===== src/rtl/wdt_kicker.sv =====
// Watchdog servicer: keeps a cycle-count watchdog alive with periodic one-cycle kicks while heartbeats arrive.
// Optional kick statistics counter (kick_cnt_o) is enabled by defining WDT_KICKER_STATS_EN.
module wdt_kicker #(
    parameter int KICK_PERIOD = 64,
    parameter int MAX_MISS    = 3,
    parameter int CNT_W       = 7
) (
    input  logic       clk,
    input  logic       rst,
    input  logic       en,
    input  logic       alive,
    input  logic       wdt_bite,
    output logic       wd_en_o,
    output logic       kick_o,
    output logic       fault_o,
    output logic       bite_o,
    output logic [3:0] miss_o
`ifdef WDT_KICKER_STATS_EN
    ,
    output logic [15:0] kick_cnt_o
`endif
);

    typedef enum logic [1:0] {
        IDLE  = 2'd0,
        RUN   = 2'd1,
        KICK  = 2'd2,
        FAULT = 2'd3
    } state_t;

    localparam logic [CNT_W-1:0] LAST_CNT   = CNT_W'(KICK_PERIOD - 1);
    localparam logic [3:0]       MISS_LIMIT = 4'(MAX_MISS);

    state_t           state;
    logic [CNT_W-1:0] cnt;
    logic             alive_seen;
    logic [3:0]       miss_inc;
    logic             kick_now;

    assign miss_inc = miss_o + 4'd1;

    // A kick is granted at the last cycle of a period if a heartbeat was seen anywhere in it,
    // including that very cycle; enable-drop and bite both pre-empt the decision.
    assign kick_now = en && !wdt_bite && (state == RUN) && (cnt == LAST_CNT) && (alive_seen || alive);

    // Outputs are registered alongside the state so they reflect the state being entered.
    always_ff @(posedge clk or posedge rst) begin
        if (rst) begin
            state      <= IDLE;
            cnt        <= '0;
            alive_seen <= 1'b0;
            miss_o     <= 4'd0;
            wd_en_o    <= 1'b0;
            kick_o     <= 1'b0;
            fault_o    <= 1'b0;
            bite_o     <= 1'b0;
        end else begin
            kick_o <= 1'b0;
            if (wdt_bite && state != IDLE) begin
                bite_o <= 1'b1;
            end

            if (!en) begin
                state      <= IDLE;
                cnt        <= '0;
                alive_seen <= 1'b0;
                miss_o     <= 4'd0;
                wd_en_o    <= 1'b0;
                fault_o    <= 1'b0;
            end else begin
                case (state)
                    IDLE: begin
                        state      <= RUN;
                        cnt        <= '0;
                        alive_seen <= 1'b0;
                        miss_o     <= 4'd0;
                        wd_en_o    <= 1'b1;
                    end
                    RUN, KICK: begin
                        if (wdt_bite) begin
                            state   <= FAULT;
                            wd_en_o <= 1'b1;
                            fault_o <= 1'b1;
                        end else if (state == KICK) begin
                            // A heartbeat during the kick cycle counts toward the new period.
                            state      <= RUN;
                            cnt        <= '0;
                            alive_seen <= alive;
                            wd_en_o    <= 1'b1;
                        end else if (cnt == LAST_CNT) begin
                            cnt        <= '0;
                            alive_seen <= 1'b0;
                            if (kick_now) begin
                                state   <= KICK;
                                miss_o  <= 4'd0;
                                wd_en_o <= 1'b0;
                                kick_o  <= 1'b1;
                            end else if (miss_inc >= MISS_LIMIT) begin
                                state   <= FAULT;
                                miss_o  <= MISS_LIMIT;
                                wd_en_o <= 1'b1;
                                fault_o <= 1'b1;
                            end else begin
                                miss_o <= miss_inc;
                            end
                        end else begin
                            cnt        <= cnt + 1'b1;
                            alive_seen <= alive_seen | alive;
                        end
                    end
                    FAULT: begin
                        wd_en_o <= 1'b1;
                        fault_o <= 1'b1;
                    end
                    default: begin
                        state   <= IDLE;
                        wd_en_o <= 1'b0;
                        fault_o <= 1'b0;
                    end
                endcase
            end
        end
    end

`ifdef WDT_KICKER_STATS_EN
    // Lifetime kick count; survives service disable and saturates instead of wrapping.
    always_ff @(posedge clk or posedge rst) begin
        if (rst) begin
            kick_cnt_o <= 16'd0;
        end else if (kick_now && kick_cnt_o != 16'hFFFF) begin
            kick_cnt_o <= kick_cnt_o + 16'd1;
        end
    end
`endif

endmodule


===== config.mk =====
export PLATFORM = asap7
export DESIGN_NAME = wdt_kicker
export DESIGN_NICKNAME = d
export VERILOG_FILES = /design/src/rtl/wdt_kicker.sv
export SDC_FILE = /design/constraint.sdc
export NUM_CORES = 1
export LEC_CHECK = 0
export BUFFER_PORTS_ARGS = -buffer_cell BUFx2_ASAP7_75t_R
export CORE_MARGIN = 1
export CORE_UTILIZATION = 33
export CORNER = TC
export CTS_BUF_LIST = BUFx16f_ASAP7_75t_R
export DETAILED_ROUTE_END_ITERATION = 12
export GPL_TIMING_DRIVEN = 1
export RECOVER_POWER = 25
export SYNTH_ARGS = -nofsm -noshare
export SYNTH_HDL_FRONTEND = slang
export SYNTH_SLANG_ARGS = --single-unit

===== constraint.sdc =====
# times in ps, capacitances in fF
create_clock -name clk -period 280 [get_ports clk]
set_clock_uncertainty 15 [all_clocks]
set_input_delay 14 -clock clk [delete_from_list [all_inputs] [get_ports clk]]
set_output_delay 14 -clock clk [all_outputs]
set_load 10 [all_outputs]

==> results of run 1 <==
-- path summary, 6_finish.rpt --
check | from | endpoint | cells after the start
worst max-delay path | cnt[3] | miss_o[0] | 4
worst min-delay path | en | miss_o[1] | 2
worst max register to register | cnt[3] | miss_o[0] | 4
worst min register to register | cnt[4] | cnt[4] | 1
max in group asynchronous | rst | state[1] | 3
min in group asynchronous | rst | kick_o | 3
-- registers in the layout, summed over array words and instances (netlist names) --
signal      count
kick_o          1
fault_o         1
state           2
bite_o          1
alive_seen      1
cnt             7
miss_o          2
wd_en_o         1
-- power by group through the flow --
| stage | Combinational (mW) | Sequential, mW | Clock, mW |
|---|---|---|---|
| 2_1_floorplan | 0.0269 | 0.0480 | 0 |
| 3_3_place_gp | 0.0309 | 0.0488 | 0 |
| 3_5_place_dp | 0.0310 | 0.0488 | 0 |
| 4_1_cts | 0.0315 | 0.0482 | 0.102 |
| 5_1_grt | 0.0329 | 0.0483 | 0.104 |
| 6_report | 0.0314 | 0.0482 | 0.101 |
-- critical path: cells and delay by family (launching register included) --
kind / cells / cell delay, ps
AND/OR/NAND/NOR: 3 / 139
flip-flops: 1 / 60
AO/OA/AOI/OAI: 1 / 25
-- cells by family (layout without fill, tap and decap cells) --
logic type	after synthesis	count (layout)	synth area share, %
other	2	18	0.598
and+or+nand+nor	38	38	25.0
DFF	16	16	41.4
buffers and inverters	25	41	10.1
AOI/OAI and AO/OA	25	25	21.8
xor gates and xnor gates	1	1	1.10
-- cell usage after synthesis, drive strengths merged (2+ instances only) --
library cell,number,area [um2]
NAND3,2,0.321
AND4,5,0.510
AOI221,2,0.408
NAND2,2,0.175
INV,17,0.744
OR4,3,0.306
OA211,4,0.467
DFFASRHQN,16,6.07
AO21,6,0.525
AND3,4,0.350
BUF,8,0.729
AOI21,2,0.233
OR5,2,0.233
AND2,6,0.525
OAI21,4,0.467
NOR2,3,0.262
OR2,5,0.437
OR3,6,0.539
-- metal layers --
metal	up-vias	track usage (%)
M1	414	-
M2	578	10.2
M3	36	9.51
M4	13	1.80
M5	0	1.54
M6	0	0
M7	-	0
-- area by class of cell --
class	count	share of cell area (%)
multi-input cells	64	37.6
repair buffers	21	8.92
tie cells	18	4.23
clock buffers	3	5.16
flip-flops and latches	16	32.6
inverters	17	3.99
well taps	48	7.51
-- placed cells by master, fill, tap and decap left out, types with 5 or more instances in the layout --
cell          n
BUFx3         9
BUFx2        12
INVx1        17
OR3x1         5
DFFASRHQNx1  16
AND2x2        6
OR2x2         5
AO21x1        6
AND4x1        5
TIEHIx1      16
==> results.yml, run 1 <==
run_status:
  status: "finished clean"
routing:
  wl_m2_um: 112
  drc_errors: 0
  wl_m3_um: 130
  drt_wl_total_um: 267
  routed_via_density: 5.57
  vias: 1041
  dr.pass1.iters: 2
  avgRoutedWirePerCell_um: 1.43
  drtAntennaViolNets: 0
  drtIter0Drc: 32
  routed-wl-m4_um: 15
  top_layer: "M5"
synthesis:
  synthDistinctLibCells: 30
  synth.avg_cell_area_um2: 0.137
  synth_area_um2: 14.6
  ys.flop_type: "DFFASRHQNx1"
  seq_area_frac_synth_pct: 41.4
  async_reset_ff_share_pct: 100
  synth-seq-cells: 16
  yosysWarnings: 1
  syn_inst: 107
pwr:
  p_int_uw: 131
  power.share.sequential_pct: 26.7
  clkPwrFrac_pct: 55.8
  pwr_density_cell_nw_per_um2: 9670
  p_leak_nw: 13.4
  p_sw_uw: 49.2
  p_total_uw: 180
  p_comb_share_pct: 17.4
  swShare_pct: 27.3
  vdd_drop_max_uv: 2600
clock_tree:
  cts_buffers: 3
  ctsLongestPathBuffers: 2
  path_clk_slew_ps: 9
  cts_sinks: 16
  cts_resized: 0
  cts_tree: "built"
  clkLatencyLatePin_ps: 36
  cts_root_buffer: "BUFx16f"
  cts_setup_buffers: 0
  cts_htree_levels: 1
  ctsHoldBuffers: 2
die:
  start_util_pct: 34.3
  coreArea_um2: 42.7
  ios: 13
  row_count: 24
  die_h_um: 8.66
  die_x_um: 8.66
  fp.dieArea_um2: 75.0
sta:
  hold_violations: 0
  worst_pin_slew_ps: 134
  rsz0062_at_grt: "no"
  hold_ws_ps: 6.29
  setup_ws_ps: 22.7
  min_period_over_period_pct: 91.9
  fmax_mhz: 3890
  slew_headroom_pct: 58.2
  tns_ps: 0
  timing_max_transition_violations_final: 0
  fin_crit_ps: 257
  setup_violations: 0
placed_design:
  hpwl_um: 213
  place_ws_ps: 19.7
  post-place-cells: 182
  place_congestion: 0.493
  port_buffers: 10
  placed_cell_area_um2: 17.5
layout:
  num_antenna_cells: 0
  fillers: 225
  drive_gt1_share_pct: 31.7
  fin_cells: 187
  stdcell_area_um2: 18.6
  finish.net_count: 146
  register_area_um2: 6.07
  fin_util_pct: 43.6
  multiInputGateArea_um2: 7.01
  syn2layout_area_growth_pct: 27.3
global_route:
  first_global_vias: 1007
  grt_first_pass_wirelength_um: 452
  overflow: 0
  grt_max_degree: 17
  grt_use_total_pct: 4.74
worst_setup_path:
  ff2ff_setup_slack_ps: 23
  required_ps: 283
  crit_fanout: 4
  crit_chain: "OR4x1 > OR5x1 > NAND3x1 > AO31x2"
  cp_slowest_cell: "OR5x1"
  critical-path-max-stage-delay_ps: 62
  arrival_ps: 260
  cp-end-kind: "register"
  start_kind: "register"
  critical_path_class: "reg -> reg"
run:
  max_cap_viol_count: 0
worst_hold_path:
  holdCritPathClass: "in -> reg"
(Power assumes the default switching activity.)
==> inputs of run 2 (changes only) <==
- CORE_MARGIN: 1 -> default
- SETUP_SLACK_MARGIN: default -> 20.0
- clock period: 280 -> 301 ps (I/O delays scaled with it)
==> results.yml, run 2 (synthesis gave the netlist of run 1 again) <==
run_status:
  status: "finished clean"
clock_tree:
  ctsLongestPathBuffers: 2
  cts_root_buffer: "BUFx16f"
  cts_buffers: 3
  cts_tree: "built"
  cts_sinks: 16
  cts_htree_levels: 1
  path_clk_slew_ps: 10
  clkLatencyLatePin_ps: 36
worst_setup_path:
  required_ps: 315
  critical_path_class: "reg -> reg"
  arrival_ps: 286
  start_kind: "register"
  cp-end-kind: "register"
  crit_fanout: 5
layout:
  fin_cells: 188
  syn2layout_area_growth_pct: 27.8
  num_antenna_cells: 0
  layout_commonest_cell: "INVx1"
  largest_reg_flops: 7
  regMostFlops: "cnt"
  drive_gt1_share_pct: 32.9
  finish.net_count: 146
  top_regs: "cnt (7), miss_o (2), state (2)"
  final_cell_mix: "INVx1 (17), DFFASRHQNx1 (16), TIEHIx1 (16), BUFx2 (12), BUFx3 (9)"
pwr:
  pwr_density_cell_nw_per_um2: 9180
  p_sw_uw: 48.4
  clkPwrFrac_pct: 56.3
  p_leak_nw: 13.4
  p_int_uw: 123
  power.share.sequential_pct: 26.0
  p_comb_share_pct: 17.7
  swShare_pct: 28.2
  vdd_drop_max_uv: 2370
sta:
  fmax_mhz: 3670
  timing_max_transition_violations_final: 0
  rsz0062_at_grt: "no"
  fin_crit_ps: 272
  slew_headroom_pct: 56.0
  worst_pin_slew_ps: 141
  setup_ws_ps: 28.8
  min_period_over_period_pct: 90.4
  hold_violations: 0
  hold_ws_ps: 6.20
  setup_violations: 0
  tns_ps: 0
die:
  coreArea_um2: 42.7
  die_x_um: 8.66
  start_util_pct: 34.3
  die_h_um: 8.66
  fp.dieArea_um2: 75.0
  ios: 13
  row_count: 24
routing:
  wl_m3_um: 130
  drtAntennaViolNets: 0
  drtIter0Drc: 27
  top_layer: "M5"
  vias: 1097
  drt_wl_total_um: 275
  routed_via_density: 5.84
  wl_m2_um: 115
  drc_errors: 0
  dr.pass1.iters: 3
  routed-wl-m4_um: 19
  avgRoutedWirePerCell_um: 1.46
placed_design:
  post-place-cells: 179
  place_ws_ps: 24.8
  hpwl_um: 208
  port_buffers: 10
  place_congestion: 0.491
global_route:
  grt_first_pass_wirelength_um: 462
  overflow: 0
  first_global_vias: 1046
  grt_use_total_pct: 4.76
  grt_max_degree: 17
worst_hold_path:
  holdCritPathClass: "in -> reg"
run:
  max_cap_viol_count: 0
run 2: cell count changes in the layout (fill, tap and decap cells not counted):
cell,delta
AO22x1,-1
AO22x2,+1
INVx2,+1
run 2: per-stage QoR:
step	cell area (um2)	utilization (%)	total power, mW
2_1_floorplan	15.3	-	0.0697
3_3_place_gp	17.3	40.4	0.0738
3_5_place_dp	17.3	40.4	0.0739
4_1_cts	18.4	43.2	0.172
5_1_grt	18.7	43.8	0.176
6_report	18.7	43.8	0.172
run 2: power by group through the flow:
stage | logic, mW | registers, mW | clock network (mW)
after floorplan | 0.0250 | 0.0446 | 0
after global placement | 0.0283 | 0.0455 | 0
after detailed placement | 0.0283 | 0.0456 | 0
after CTS | 0.0289 | 0.0449 | 0.0978
after global routing | 0.0318 | 0.0448 | 0.0998
final | 0.0304 | 0.0446 | 0.0965
run 2: worst paths after layout:
kind / startpoint / slack (ps) / endpoint / cells after the start
max: cnt[3] / 29 / fault_o / 5
min: en / 6 / miss_o[1] / 2
max reg2reg: cnt[3] / 29 / fault_o / 5
min reg2reg: cnt[4] / 52 / cnt[4] / 1
max in group asynchronous: rst / 230 / state[1] / 3
min in group asynchronous: rst / 13 / cnt[2] / 3
run 2: final cells by class:
class | count | area, um2
fillers | 222 | 24.0
clock buffers | 3 | 0.962
clock inverters | 1 | 0.0583
tie cells | 18 | 0.787
well taps | 48 | 1.40
multi-input cells | 64 | 7.03
flip-flops and latches | 16 | 6.07
inverters | 17 | 0.744
repair buffers | 21 | 1.66
run 2: critical path, cell delays in order (launching register included):
cell,delay (ps)
DFFASRHQNx1,68
OR4x1,51
OR3x1,46
BUFx3,30
OA31x2,24
OA211x2,31
run 2: repair_timing:
item	in CTS	in global routing
endpoints found under the setup margin	0	3
endpoints found under the hold margin	15	0
setup buffers	0	3
hold buffers	2	0
gates resized for setup	0	1
run 2: metal layers:
metal	vias up	GRT usage (%)
M6	0	0
M2	609	10.6
M5	0	1.60
M1	415	-
M4	12	1.69
M3	61	9.30
M7	-	0
==> inputs of run 3 (changes only) <==
- BUFFER_PORTS_ARGS: -buffer_cell BUFx2_ASAP7_75t_R -> default
- DONT_BUFFER_PORTS: default -> 1
==> results.yml, run 3 (synthesis gave the netlist of run 1 again) <==
run_status:
  status: "finished clean"
worst_hold_path:
  hold_path_depth: 2
  hold_path_startpoint: "en"
  hold_path_end: "miss_o[1]"
  holdCritPathClass: "in -> reg"
routing:
  avgRoutedWirePerCell_um: 1.56
  drtAntennaViolNets: 0
  wl_m2_um: 112
  routed-wl-m4_um: 21
  wl_m3_um: 148
  drtIter0Drc: 9
  dr.pass1.iters: 2
  drt_wl_total_um: 290
  drc_errors: 0
  vias: 1076
  routed_via_density: 5.78
clock_tree:
  cts_buffers: 3
  path_clk_slew_ps: 10
  cts_root_buffer: "BUFx16f"
  cts_resized: 0
  cts_sinks: 16
  ctsLongestPathBuffers: 2
  cts_htree_levels: 1
  clkLatencyLatePin_ps: 36
  cts_tree: "built"
layout:
  drive_gt1_share_pct: 31.2
  syn2layout_area_growth_pct: 26.9
  final_cell_mix: "INVx1 (17), DFFASRHQNx1 (16), TIEHIx1 (16), BUFx3 (11), BUFx2 (8)"
  largest_reg_flops: 7
  finish.net_count: 144
  fin_cells: 186
  top_regs: "cnt (7), miss_o (2), state (2)"
  stdcell_area_um2: 18.6
  fin_util_pct: 43.5
  num_antenna_cells: 0
  regMostFlops: "cnt"
  layout_commonest_cell: "INVx1"
  fillers: 218
die:
  die_h_um: 8.66
  coreArea_um2: 42.7
  ios: 13
  die_x_um: 8.66
  start_util_pct: 34.3
  fp.dieArea_um2: 75.0
  row_count: 24
global_route:
  grt_use_total_pct: 5.05
  grt_first_pass_wirelength_um: 481
  first_global_vias: 1025
  overflow: 0
  grt_max_degree: 17
sta:
  min_period_over_period_pct: 89.9
  worst_pin_slew_ps: 102
  timing_max_transition_violations_final: 0
  setup_violations: 0
  hold_violations: 0
  fmax_mhz: 3700
  slew_headroom_pct: 68.0
  tns_ps: 0
  fin_crit_ps: 271
  rsz0062_at_grt: "no"
placed_design:
  hpwl_um: 214
  post-place-cells: 172
  port_buffers: 0
  place_congestion: 0.492
  placed_cell_area_um2: 16.8
pwr:
  p_leak_nw: 13.3
  pwr_density_cell_nw_per_um2: 9260
  vdd_drop_max_uv: 2460
worst_setup_path:
  regToRegEndpoint: "fault_o"
  critical_path_class: "reg -> reg"
  arrival_ps: 285
  cp-end-kind: "register"
  worstReg2RegStart: "cnt[3]"
  crit_start: "cnt[3]"
  start_kind: "register"
  ff2ff_setup_slack_ps: 30
  required_ps: 316
  ff2ff_path_depth: 5
  crit_fanout: 5
run:
  max_cap_viol_count: 0
-- run 3: cell types whose count changed in the layout (fill, tap and decap cells not counted) --
cell / change
AO22x1: +1
AO22x2: -1
BUFx2: -4
BUFx3: +2
-- run 3: where the power goes --
| part | leakage, nW | total, mW | switching [mW] | internal [mW] |
|---|---|---|---|---|
| registers | 2.46 | 0.0447 | 0.00205 | 0.0426 |
| logic | 9.20 | 0.0298 | 0.0191 | 0.0108 |
| clock network | 1.59 | 0.0974 | 0.0277 | 0.0697 |
| total | 13.3 | 0.172 | 0.0488 | 0.123 |
-- run 3: area by class of cell --
type | instances | area [um2] | share of cell area, %
clock buffers | 3 | 0.962 | 5.18
tie cells | 18 | 0.787 | 4.24
multi-input cells | 64 | 7.01 | 37.8
inverters | 17 | 0.744 | 4.00
flip-flops and latches | 16 | 6.07 | 32.7
clock inverters | 1 | 0.0583 | 0.314
well taps | 48 | 1.40 | 7.54
repair buffers | 19 | 1.55 | 8.32
-- run 3: critical path, stage by stage, from the launching register on --
cell and delay [ps]:
DFFASRHQNx1 66, OR4x1 50, OR3x1 46, BUFx3 30
OA31x2 25, OA211x2 31
-- run 3: worst max-delay path by stage --
stage                    to
floorplan           wd_en_o
global placement    wd_en_o
detailed placement  wd_en_o
CTS                 wd_en_o
global route         cnt[3]
finish              fault_o
-- run 3: layer usage --
layer | share of wire [%] | GRT usage, % | up-vias
M1 | - | - | 411
M2 | 39 | 10.8 | 601
M3 | 51 | 10.2 | 52
M4 | 7.2 | 2.01 | 12
M5 | 2.8 | 1.37 | 0
M6 | 0 | 0 | 0
M7 | 0 | 0 | -
-- run 3: per-stage QoR --
stage / total power [mW] / hold WS [ps] / setup slack [ps]
floorplan: 0.0697 / 8.06 / 20.6
global placement: 0.0716 / 5.05 / 27.3
detailed placement: 0.0719 / 5.25 / 26.6
CTS: 0.172 / 0.411 / 26.1
global route: 0.176 / 1.73 / 21.6
finish: 0.172 / 1.24 / 30.4
-- run 3: repair_timing --
| item | 4_1_cts | 5_1_grt |
|---|---|---|
| hold endpoints to repair | 29 | 0 |
| hold buffers | 8 | 0 |
| setup endpoints to repair | 0 | 1 |
| setup buffers | 0 | 2 |
